[src/rtl/rob_param.sv]
// Parameterised reorder buffer: in-order allocate at the tail, out-of-order
// completion via the common data bus, and in-order retirement from the head.
module rob_param #(
  parameter  int DEPTH  = 8,
  parameter  int DATA_W = 16,
  parameter  int REG_W  = 4,
  localparam int TAG_W  = $clog2(DEPTH),
  localparam int CNT_W  = TAG_W + 1
) (
  input  logic              clk1,
  input  logic              rst_n,
  input  logic              alloc_valid,
  input  logic [REG_W-1:0]  alloc_dest,
  output logic              alloc_ready,
  output logic [TAG_W-1:0]  alloc_tag,
  input  logic              cdb_valid,
  input  logic [TAG_W-1:0]  cdb_tag,
  input  logic [DATA_W-1:0] cdb_data,
  input  logic [TAG_W-1:0]  rd_tag,
  output logic              rd_ready,
  output logic [DATA_W-1:0] rd_data,
  input  logic              flush,
  output logic              commit_valid,
  output logic [REG_W-1:0]  commit_dest,
  output logic [DATA_W-1:0] commit_data,
  output logic [TAG_W-1:0]  commit_tag,
  output logic [CNT_W-1:0]  count,
  output logic              full,
  output logic              empty
);

  logic [DEPTH-1:0]  valid_r;
  logic [DEPTH-1:0]  ready_r;
  logic [REG_W-1:0]  dest_r [DEPTH];
  logic [DATA_W-1:0] data_r [DEPTH];
  logic [TAG_W-1:0]  head_r;
  logic [TAG_W-1:0]  tail_r;
  logic [CNT_W-1:0]  count_r;

  logic full_s;
  logic alloc_fire_s;
  logic commit_fire_s;

  // Handshake decode; alloc_ready deliberately uses pre-commit occupancy.
  always_comb begin
    full_s        = (count_r == CNT_W'(DEPTH));
    alloc_fire_s  = alloc_valid && !full_s;
    commit_fire_s = valid_r[head_r] && ready_r[head_r] && !flush;
  end

  assign alloc_ready  = !full_s;
  assign alloc_tag    = tail_r;
  assign full         = full_s;
  assign empty        = (count_r == {CNT_W{1'b0}});
  assign count        = count_r;
  assign rd_ready     = valid_r[rd_tag] && ready_r[rd_tag];
  assign rd_data      = data_r[rd_tag];
  assign commit_valid = commit_fire_s;
  assign commit_dest  = dest_r[head_r];
  assign commit_data  = data_r[head_r];
  assign commit_tag   = head_r;

  // Entry array and pointer update; flush overrides every other action.
  always_ff @(posedge clk1 or negedge rst_n) begin
    if (!rst_n) begin
      valid_r <= {DEPTH{1'b0}};
      ready_r <= {DEPTH{1'b0}};
      for (int i = 0; i < DEPTH; i++) begin
        dest_r[i] <= {REG_W{1'b0}};
        data_r[i] <= {DATA_W{1'b0}};
      end
      head_r  <= {TAG_W{1'b0}};
      tail_r  <= {TAG_W{1'b0}};
      count_r <= {CNT_W{1'b0}};
    end else if (flush) begin
      valid_r <= {DEPTH{1'b0}};
      ready_r <= {DEPTH{1'b0}};
      head_r  <= {TAG_W{1'b0}};
      tail_r  <= {TAG_W{1'b0}};
      count_r <= {CNT_W{1'b0}};
    end else begin
      for (int i = 0; i < DEPTH; i++) begin
        // Allocate wins over a CDB write that targets the same slot.
        if (alloc_fire_s && (tail_r == TAG_W'(i))) begin
          valid_r[i] <= 1'b1;
          ready_r[i] <= 1'b0;
          dest_r[i]  <= alloc_dest;
          data_r[i]  <= {DATA_W{1'b0}};
        end else begin
          if (cdb_valid && (cdb_tag == TAG_W'(i)) && valid_r[i]) begin
            ready_r[i] <= 1'b1;
            data_r[i]  <= cdb_data;
          end else begin
            ready_r[i] <= ready_r[i];
            data_r[i]  <= data_r[i];
          end
          if (commit_fire_s && (head_r == TAG_W'(i))) begin
            valid_r[i] <= 1'b0;
          end else begin
            valid_r[i] <= valid_r[i];
          end
        end
      end
      if (alloc_fire_s) begin
        tail_r <= tail_r + TAG_W'(1);
      end else begin
        tail_r <= tail_r;
      end
      if (commit_fire_s) begin
        head_r <= head_r + TAG_W'(1);
      end else begin
        head_r <= head_r;
      end
      case ({alloc_fire_s, commit_fire_s})
        2'b10:   count_r <= count_r + CNT_W'(1);
        2'b01:   count_r <= count_r - CNT_W'(1);
        default: count_r <= count_r;
      endcase
    end
  end

endmodule

[config.mk]
export PLATFORM = ihp-sg13g2
export DESIGN_NAME = rob_param
export DESIGN_NICKNAME = d
export VERILOG_FILES = /design/src/rtl/rob_param.sv
export SDC_FILE = /design/constraint.sdc
export NUM_CORES = 1
export LEC_CHECK = 0
export BUFFER_PORTS_ARGS = -buffer_cell sg13g2_buf_2
export CORE_MARGIN = 17
export CORE_UTILIZATION = 29
export CTS_BUF_LIST = sg13g2_buf_8
export DETAILED_ROUTE_END_ITERATION = 16
export GPL_TIMING_DRIVEN = 0
export SYNTH_ARGS = -nofsm -noshare
export SYNTH_HDL_FRONTEND = slang
export SYNTH_SLANG_ARGS = --single-unit
export TNS_END_PERCENT = 20
[constraint.sdc]
create_clock -name clk1 -period 1.5 [get_ports clk1]
set_input_delay 0.3 -clock clk1 [delete_from_list [all_inputs] [get_ports clk1]]
set_output_delay 0.3 -clock clk1 [all_outputs]
set_load 0.05 [all_outputs]
==> metrics.cfg, run 1 <==
[setup_path]
crit_arrival_ns=1.35
worstSetupStartpoint=commit_tag[0]
endpoint_kind=output port
r2r_start=valid_r[6]
cp-endpoint=commit_data[15]
cp_max_fo=5
r2r-end=data_r[31]
worst_r2r_path_depth=8
r2r_slack_ns=-0.02
start_kind=register
path_class=register to output port
required_ns=1.20

[die]
rows=68
fp.dieH_um=293.2
core_area_um2=66500
die_area_um2=85960
ios=82
start_util_pct=29.30
die_x_um=293.2
taps=0

[power]
finalPower_w=0.01356
power.density_nw_per_um2=555.2
ir_drop_mv=10.61
p_leak_nw=2845

[sta]
fin_crit_sh_pct=110.2
min_period_ns=1.652
fmax_mhz=605.2
final_hold_viol_count=0
tightest_slew_ns=0.4421
drv_fanout=1
final_critical_path_setup_slack_ns=-0.1523
rsz0062_at_grt=yes
maxSlewViolCount=0
slew_headroom_pct=82.37
setup_viol=23
skew_ns=0.007718

[synthesis]
avgSynthCellArea_um2=19.14
syn_area_um2=19480
netlist_instances=1018
yosysSeqAreaShare_pct=46.77
yosysWarnings=1
syn_nets=1049
ys_ff_latch=186
ys_types=37

[cells_and_area]
layout_commonest_cell=dfrbpq_1
layout.nets=1321
fin_area_um2=24430
area_delta_synth_final_pct=25.39
num-fill-cells=4004
final_cell_mix=dfrbpq_1 (175), inv_1 (152), o21ai_1 (133)
num_antenna_cells=0
fin_util_pct=36.73
layout-drive-gt1-share_pct=23.78

[detailed_routing]
post_drt_wl_per_cell_um=45.94
ant_nets=0
firstDrtPassIters=5
vias_per_cell=7.561
drtIter0Drc=734
drc=0
vias=9791
routed_wl_um=59490

[place]
place_congestion=0.4810
post_dp_cell_area_um2=20870
hpwl_um=43710
portBuffers=56
dp_slack_ns=-0.7623

[clock_network]
cts_buffers=49
path_clk_slew_ns=0.03
cts-htree-levels=5
cts_tree=done
clk_latency_ns=0.31
clk_path_buf_depth=3
clock_sinks=186
cts_root_buf=buf_8

[global_routing]
grt_usage_pct=8.852
overflow=0
antenna_found_initial=0
grt_max_degree=17
grt_pass1_wl_um=82450
grt_pass1_vias=9689

[min_path]
min_path_type=input pin to register

[outcome]
violations=max-fanout violations, negative setup slack
status=finished, violations left

[job]
drv_cap=0

## through the flow
stage,hold WS [ns],TNS [ns],cells
floorplan,0.2654,-0.01788,1018
global placement,0.2851,-262.14,1074
detailed placement,0.2961,-91.90,1184
CTS,0.2374,-3.269,1276
global route,0.2380,-4.654,1295
finish,0.2595,-2.276,1295
## cells in the mapped netlist
master	instances	area [um^2]
a21o_1	33	419.1
a21oi_1	9	81.65
a21oi_2	6	87.09
a221oi_1	1	14.52
a22oi_1	1	10.85
and2_1	1	9.072
and3_1	5	63.50
and4_1	4	58.06
buf_1	57	413.7
buf_16	4	181.4
buf_2	28	254.0
buf_4	3	43.55
buf_8	19	448.2
dfrbpq_1	186	9112
inv_1	148	805.6
inv_2	3	21.77
inv_4	2	21.77
mux2_1	47	852.8
mux4_1	76	2896
nand2_1	47	341.1
nand2_2	4	43.55
nand2b_1	4	36.29
nand3_1	24	217.7
nand4_1	82	892.7
nor2_1	14	101.6
nor2_2	1	10.89
nor2b_1	5	45.36
nor2b_2	2	25.40
nor3_1	37	335.7
nor3_2	5	81.65
nor4_1	8	87.09
nor4_2	4	87.09
o21ai_1	133	1207
or2_1	7	63.50
or3_1	2	25.40
xnor2_1	4	58.06
xor2_1	2	29.03
## cell type report
class | count | area (um^2) | area share [%]
buffer | 104 | 1667 | 6.826
clock inverter | 7 | 38.10 | 0.1560
multi-input combinational | 568 | 8217 | 33.64
clock buffer | 49 | 1156 | 4.731
sequential | 186 | 9132 | 37.38
timing repair buffer | 228 | 3339 | 13.67
inverter | 153 | 880.0 | 3.602
## layer usage
layer	vias to the layer above	GRT usage, %	wire (um)
Metal2	4721	20.44	26690
Metal5	-	0.2170	458
Metal1	4393	-	-
Metal4	36	0.7805	5360
Metal3	641	14.56	26990
## cells by family (layout without fill, tap and decap cells)
family	count (synthesis)	in the layout	share of synthesized area (%)
AO/OA/AOI/OAI	183	183	9.340
XOR/XNOR	6	6	0.4470
buffers and inverters	264	541	11.24
flip-flops	186	186	46.77
multiplexers	123	123	19.24
AND/OR/NAND/NOR	256	256	12.96
## worst min path at each step
stage / startpoint / end / slack, ns / depth (start not counted)
6_report: alloc_valid / count[1] / 0.26 / 3
5_1_grt: cdb_data[8] / data_r[120] / 0.24 / 3
4_1_cts: cdb_data[8] / data_r[40] / 0.24 / 3
3_5_place_dp: data_r[124] / data_r[124] / 0.30 / 2
3_3_place_gp: ready_r[0] / ready_r[0] / 0.29 / 2
2_1_floorplan: ready_r[7] / ready_r[7] / 0.27 / 2
## power breakdown
group / internal, W / switching (W) / total [W]
clock: 0.00241 / 0.00157 / 0.00398
combinational: 0.000929 / 0.000990 / 0.00192
sequential: 0.00741 / 0.000260 / 0.00767
## repair_timing
item,CTS,global route
resized for setup,220,73
setup buffers,39,27
hold buffers,0,0
gates cloned,0,0
pin swaps,27,30
endpoints found under the setup margin,221,175
## worst max-delay path, cell delays in order, from the launching register on
cell	delay (ns)
dfrbpq_2	0.21
buf_8	0.09
buf_16	0.08
buf_4	0.07
mux4_1	0.20
nand2_1	0.05
o21ai_1	0.12
buf_4	0.21
## flip-flops by register name (all words and copies together), names as in the netlist
signal      cells
commit_tag      3
dest_r         32
ready_r         8
data_r        128
alloc_tag       3
count           4
valid_r         8
Power figures use the tool's default switching activity.
==> run 2: changes to the inputs <==
Settings changed: CTS_BUF_LIST sg13g2_buf_8 to unset.
==> metrics.cfg, run 2 (synthesis gave the netlist of run 1 again) <==
[setup_path]
path_class=register to output port
r2r_start=valid_r[6]
worstSetupStartpoint=commit_tag[1]
r2r-end=data_r[31]
crit_arrival_ns=1.42  ; +0.07 ns
start_kind=register
required_ns=1.20  ; about the same
endpoint_kind=output port
r2r_slack_ns=-0.02  ; about the same
cp_max_fo=7  ; +2
worst_r2r_path_depth=8  ; unchanged

[global_routing]
grt_max_degree=17  ; unchanged
grt_usage_pct=8.902  ; +0.050 points
overflow=0  ; unchanged
grt_pass1_vias=9640  ; -0.51%
grt_pass1_wl_um=82800  ; +0.42%
antenna_found_initial=0  ; unchanged

[power]
power.density_nw_per_um2=584.7  ; +5.3%
p_int_w=0.01151  ; +7.1%
switching_share_pct=20.21  ; -0.55 points
clockPowerShare_pct=33.7  ; +4.4 points
switchingPower_w=0.002917  ; +3.6%
ir_drop_mv=11.56  ; +8.9%
pwr-share-seq_pct=53.2  ; -3.3 points
p_leak_nw=2838  ; -0.24%
pwr-share-comb_pct=13.2  ; -1.0 points

[place]
hpwl_um=43710  ; unchanged
post_dp_cell_area_um2=20870  ; unchanged
portBuffers=56  ; unchanged
place_congestion=0.4810  ; unchanged
dp_cells=1184  ; unchanged

[cells_and_area]
top_regs=data_r: 128 flops, dest_r: 32 flops
instances_no_fill=1295  ; unchanged
num-fill-cells=3975  ; -0.72%
largest_reg_flops=128  ; unchanged
layout-drive-gt1-share_pct=24.40  ; +0.62 points
regArea_um2=9134  ; about the same
layout.nets=1321  ; unchanged
top_register=data_r
num_antenna_cells=0  ; unchanged
final_cell_mix=dfrbpq_1 (174), inv_1 (142), o21ai_1 (133)
fin_util_pct=37.11  ; +0.38 points
multiInputGateArea_um2=8230  ; +0.15%
layout_commonest_cell=dfrbpq_1
area_delta_synth_final_pct=26.68
fin_area_um2=24680  ; +1.0%

[detailed_routing]
routed-wl-metal3_um=26980  ; about the same
routed_wl_um=58990  ; -0.84%
ant_nets=0  ; unchanged
vias=9673  ; -1.2%
wl_metal4_um=5513  ; +2.9%
top_layer_used=Metal5
firstDrtPassIters=5  ; unchanged
drc=0  ; unchanged
vias_per_cell=7.469  ; -1.2%
drtIter0Drc=853  ; +16%
post_drt_wl_per_cell_um=45.56  ; -0.84%
drt-metal2-wl_um=25990  ; -2.6%

[clock_network]
clock_sinks=186  ; unchanged
cts_tree=done
clk_latency_ns=0.38  ; +0.07 ns
cts_root_buf=buf_8
clk_path_buf_depth=3  ; unchanged
cts_buffers=49  ; unchanged
path_clk_slew_ns=0.03  ; about the same
cts-htree-levels=5  ; unchanged

[sta]
final_hold_viol_count=0  ; unchanged
fin_crit_sh_pct=114.7  ; +4.5 points
rsz0062_at_grt=yes
maxSlewViolCount=0  ; unchanged
slew_headroom_pct=83.26  ; +0.89 points
drv_fanout=1  ; unchanged
setup_viol=24  ; +4.3%
tightest_slew_ns=0.4199  ; -0.02223 ns
skew_ns=0.005475  ; -0.002243 ns
fmax_mhz=581.4  ; -3.9%
final_critical_path_setup_slack_ns=-0.2199  ; -0.06759 ns
min_period_ns=1.720  ; +0.06759 ns

[min_path]
hp-start=cdb_data[6]
hold_depth=3  ; unchanged
min_to=data_r[70]
min_path_type=input pin to register

[die]
core_area_um2=66500  ; unchanged
rows=68  ; unchanged
ios=82  ; unchanged
start_util_pct=29.30  ; unchanged
taps=0  ; unchanged
die_x_um=293.2  ; unchanged
die_area_um2=85960  ; unchanged
fp.dieH_um=293.2  ; unchanged

[outcome]
status=finished, violations left
violations=max-fanout violations, negative setup slack

[job]
drv_cap=0  ; unchanged

==> run 2: routing by layer <==
layer / vias up / global-route usage (%)
Metal1: 4389 / -
Metal2: 4628 / 20.61
Metal3: 611 / 14.83
Metal4: 45 / 0.7258
Metal5: - / 0.02814
==> run 2: worst max-delay path by stage <==
stage	end	slack [ns]	cells after the start
5_1_grt	commit_data[3]	-0.33	7
6_report	commit_data[3]	-0.22	6
2_1_floorplan	commit_data[0]	-0.008	5
3_5_place_dp	commit_data[3]	-0.76	8
3_3_place_gp	data_r[92]	-1.42	1
4_1_cts	commit_data[3]	-0.26	6
==> run 2: repair_timing <==
action / 4_1_cts / 5_1_grt
pin swaps: 29 / 23
gates resized for setup: 240 / 59
setup endpoints to repair: 214 / 171
setup buffers: 34 / 26
hold buffers: 0 / 0
==> run 2: power by group through the flow <==
stage,sequential [W],clock [W],combinational (W)
after CTS,0.00766,0.00482,0.00186
after floorplan,0.00765,0,0.00127
after detailed placement,0.00771,0,0.00176
after global routing,0.00772,0.00504,0.00204
final,0.00767,0.00486,0.00190
after global placement,0.00774,0,0.00167
==> run 2: layout make-up <==
cell class / instances / area share, %
Buffer: 106 / 6.998
Clock buffer: 50 / 6.124
Clock inverter: 6 / 0.1323
Inverter: 153 / 3.698
Multi-Input combinational cell: 568 / 33.35
Sequential cell: 186 / 37.01
Timing Repair Buffer: 226 / 12.70
==> run 2: per-stage QoR <==
step                total power [W]  hold slack [ns]   TNS, ns  setup WS (ns)
finish                      0.01443           0.1930    -3.699        -0.2199
global route                0.01479           0.1666    -6.460        -0.3277
CTS                         0.01433           0.1517    -4.500        -0.2582
detailed placement         0.009469           0.2961    -91.90        -0.7623
global placement           0.009405           0.2851   -262.14         -1.420
floorplan                  0.008920           0.2654  -0.01788      -0.007944
==> run 2: critical path, stage by stage (launching register included) <==
cell and delay [ns]:
dfrbpq_2 0.21, buf_16 0.10, buf_16 0.08, buf_16 0.07, mux4_1 0.22, o21ai_1 0.17, buf_4 0.19
==> run 3: changes to the inputs <==
Settings changed: ABC_AREA set to 1, CAP_MARGIN set to 20.
==> metrics.cfg, run 3 <==
[clock_network]
cts_root_buf=buf_8
cts_hold_buf=0  ; unchanged
cts-htree-levels=5  ; unchanged
cts_tree=done
clock_sinks=186  ; unchanged
clk_latency_ns=0.38  ; about the same
clk_path_buf_depth=3  ; unchanged
path_clk_slew_ns=0.03  ; about the same
cts_buffers=49  ; unchanged

[global_routing]
grt_pass1_vias=10640  ; +10%
grt_pass1_wl_um=89400  ; +8.0%
antenna_found_initial=0  ; unchanged
grt_usage_pct=10.22  ; +1.3 points
overflow=0  ; unchanged
grt_max_degree=17  ; unchanged

[sta]
drv_fanout=1  ; unchanged
setup_viol=66  ; +180%
final_hold_viol_count=0  ; unchanged
final_critical_path_setup_slack_ns=-0.4099  ; -0.1900 ns
rsz0062_at_grt=yes
maxSlewViolCount=0  ; unchanged
fin_crit_sh_pct=127.3  ; +13 points
skew_ns=0.009368  ; +0.003893 ns
tightest_slew_ns=0.2763  ; -0.1436 ns
min_period_ns=1.910  ; +0.1900 ns
slew_headroom_pct=88.98  ; +5.7 points
fmax_mhz=523.6  ; -9.9%

[setup_path]
start_kind=register
endpoint_kind=output port
r2r_start=commit_tag[0]
required_ns=1.20  ; about the same
cp_max_fo=7  ; unchanged
crit_arrival_ns=1.61  ; +0.19 ns
path_class=register to output port
worstSetupStartpoint=commit_tag[0]

[synthesis]
syn_area_um2=17920  ; -8.0%
syn_nets=1236  ; +18%
yosysWarnings=1  ; unchanged
avgSynthCellArea_um2=14.88  ; -22%
yosysMostFrequentCell=o21ai_1
synth_ff_type=dfrbpq_1
netlist_instances=1205  ; +18%
synth_commonest_cells=o21ai_1 (208), nand2_1 (187), dfrbpq_1 (186)
synth_top_area_cell=dfrbpq_1
ys_ff_latch=186  ; unchanged
yosysSeqAreaShare_pct=50.84  ; +4.1 points
yosysTopAreaCellShare_pct=50.84  ; +4.1 points
ys_types=30  ; -19%
synth.area.top_cells=dfrbpq_1 (51%), o21ai_1 (11%), nand2_1 (7.6%)

[cells_and_area]
fin_area_um2=25430  ; +3.0%
area_delta_synth_final_pct=41.85
num_antenna_cells=0  ; unchanged
layout.nets=1554  ; +18%
top_register=data_r
regArea_um2=9125  ; about the same
final_cell_mix=o21ai_1 (208), dfrbpq_1 (179), nand2_1 (126)
layout-drive-gt1-share_pct=30.24  ; +5.8 points
multiInputGateArea_um2=7633  ; -7.3%
largest_reg_flops=128  ; unchanged
num-fill-cells=3580  ; -9.9%
fin_util_pct=41.70  ; +4.6 points
top_regs=data_r: 128 flops, dest_r: 32 flops
layout_commonest_cell=o21ai_1

[place]
portBuffers=78  ; +39%
hpwl_um=45470  ; +4.0%
post_dp_cell_area_um2=19490  ; -6.6%
place_congestion=0.4884  ; +1.5%
dp_slack_ns=-1.022  ; -0.2601 ns

[outcome]
status=finished, violations left
violations=max-fanout violations, negative setup slack

[die]
start_util_pct=29.40  ; +0.10 points
die_area_um2=79870  ; -7.1%
core_area_um2=60970  ; -8.3%
ios=82  ; unchanged
die_x_um=282.6  ; -3.6%
rows=65  ; -4.4%
taps=0  ; unchanged
fp.dieH_um=282.6  ; -3.6%

[power]
pwr-share-seq_pct=54.0  ; +0.8 points
power.density_nw_per_um2=519.9  ; -11%
switching_share_pct=19.10  ; -1.1 points
clockPowerShare_pct=36.8  ; +3.1 points
pwr-share-comb_pct=9.2  ; -4.0 points
switchingPower_w=0.002525  ; -13%
p_int_w=0.01069  ; -7.1%
ir_drop_mv=11.28  ; -2.4%
finalPower_w=0.01322  ; -8.4%
p_leak_nw=2473  ; -13%

[detailed_routing]
routed_wl_um=63960  ; +8.4%
post_drt_wl_per_cell_um=41.86  ; -8.1%
vias_per_cell=7.303  ; -2.2%
firstDrtPassIters=5  ; unchanged
drc=0  ; unchanged
ant_nets=0  ; unchanged
vias=11160  ; +15%
drtIter0Drc=1197  ; +40%

[min_path]
hp-start=cdb_data[0]
min_path_type=input pin to register

[job]
drv_cap=0  ; unchanged

[run 3: worst paths after layout]
path | slack [ns] | to | cells after the start
max | -0.41 | commit_data[5] | 10
min | 0.1 | data_r[0] | 3
max reg2reg | -0.24 | count[2] | 18
min reg2reg | 0.29 | data_r[66] | 2
max in group asynchronous | 0.35 | data_r[55] | 6
min in group asynchronous | 0.43 | data_r[5] | 3
[run 3: cells by family (layout without fill, tap and decap cells)]
kind of cell	count (synthesis)	count (layout)	share of synthesized area, %
flip-flops	186	186	50.84
AO/OA/AOI/OAI	412	412	22.68
multiplexers	2	2	0.2025
AND/OR/NAND/NOR	396	396	17.76
buffers and inverters	208	531	8.433
XOR/XNOR	1	1	0.08099
[run 3: through the flow]
stage	hold slack, ns	TNS [ns]	instances
finish	0.09620	-10.89	1528
global route	0.06289	-22.50	1528
CTS	0.06558	-10.95	1512
detailed placement	0.2841	-76.12	1392
global placement	0.2787	-270.45	1283
floorplan	0.2667	-19.19	1205
[run 3: routing by layer]
| metal | routed length [um] | global-route usage, % |
|---|---|---|
| Metal2 | 27240 | 23.22 |
| Metal3 | 28610 | 16.87 |
| Metal4 | 7652 | 1.477 |
| Metal5 | 456 | 0.06426 |
[run 3: power groups by stage]
stage | Clock [W] | Sequential, W | Combinational [W]
2_1_floorplan | 0 | 0.00718 | 0.000525
3_3_place_gp | 0 | 0.00722 | 0.000859
3_5_place_dp | 0 | 0.00719 | 0.000935
4_1_cts | 0.00479 | 0.00713 | 0.00115
5_1_grt | 0.00503 | 0.00715 | 0.00130
6_report | 0.00486 | 0.00714 | 0.00122
[run 3: what timing repair did]
item,4_1_cts,5_1_grt
gates resized for setup,422,136
setup endpoints to repair,170,162
setup buffers,68,27
pin swaps,49,47
[run 3: worst max-delay path: stages, from the launching register on]
cell and delay (ns):
dfrbpq_2 0.23, buf_16 0.10, inv_8 0.02, nor2_2 0.10, buf_8 0.11, buf_16 0.07, buf_16 0.07, buf_16 0.07
a22oi_1 0.06, a22oi_1 0.23, buf_8 0.16
[run 3: cell type report]
type | instances | share of cell area [%]
Timing Repair Buffer | 273 | 19.07
Clock inverter | 6 | 0.1285
Inverter | 128 | 3.268
Clock buffer | 50 | 5.944
Buffer | 74 | 5.680
Sequential cell | 186 | 35.89
Multi-Input combinational cell | 811 | 30.02
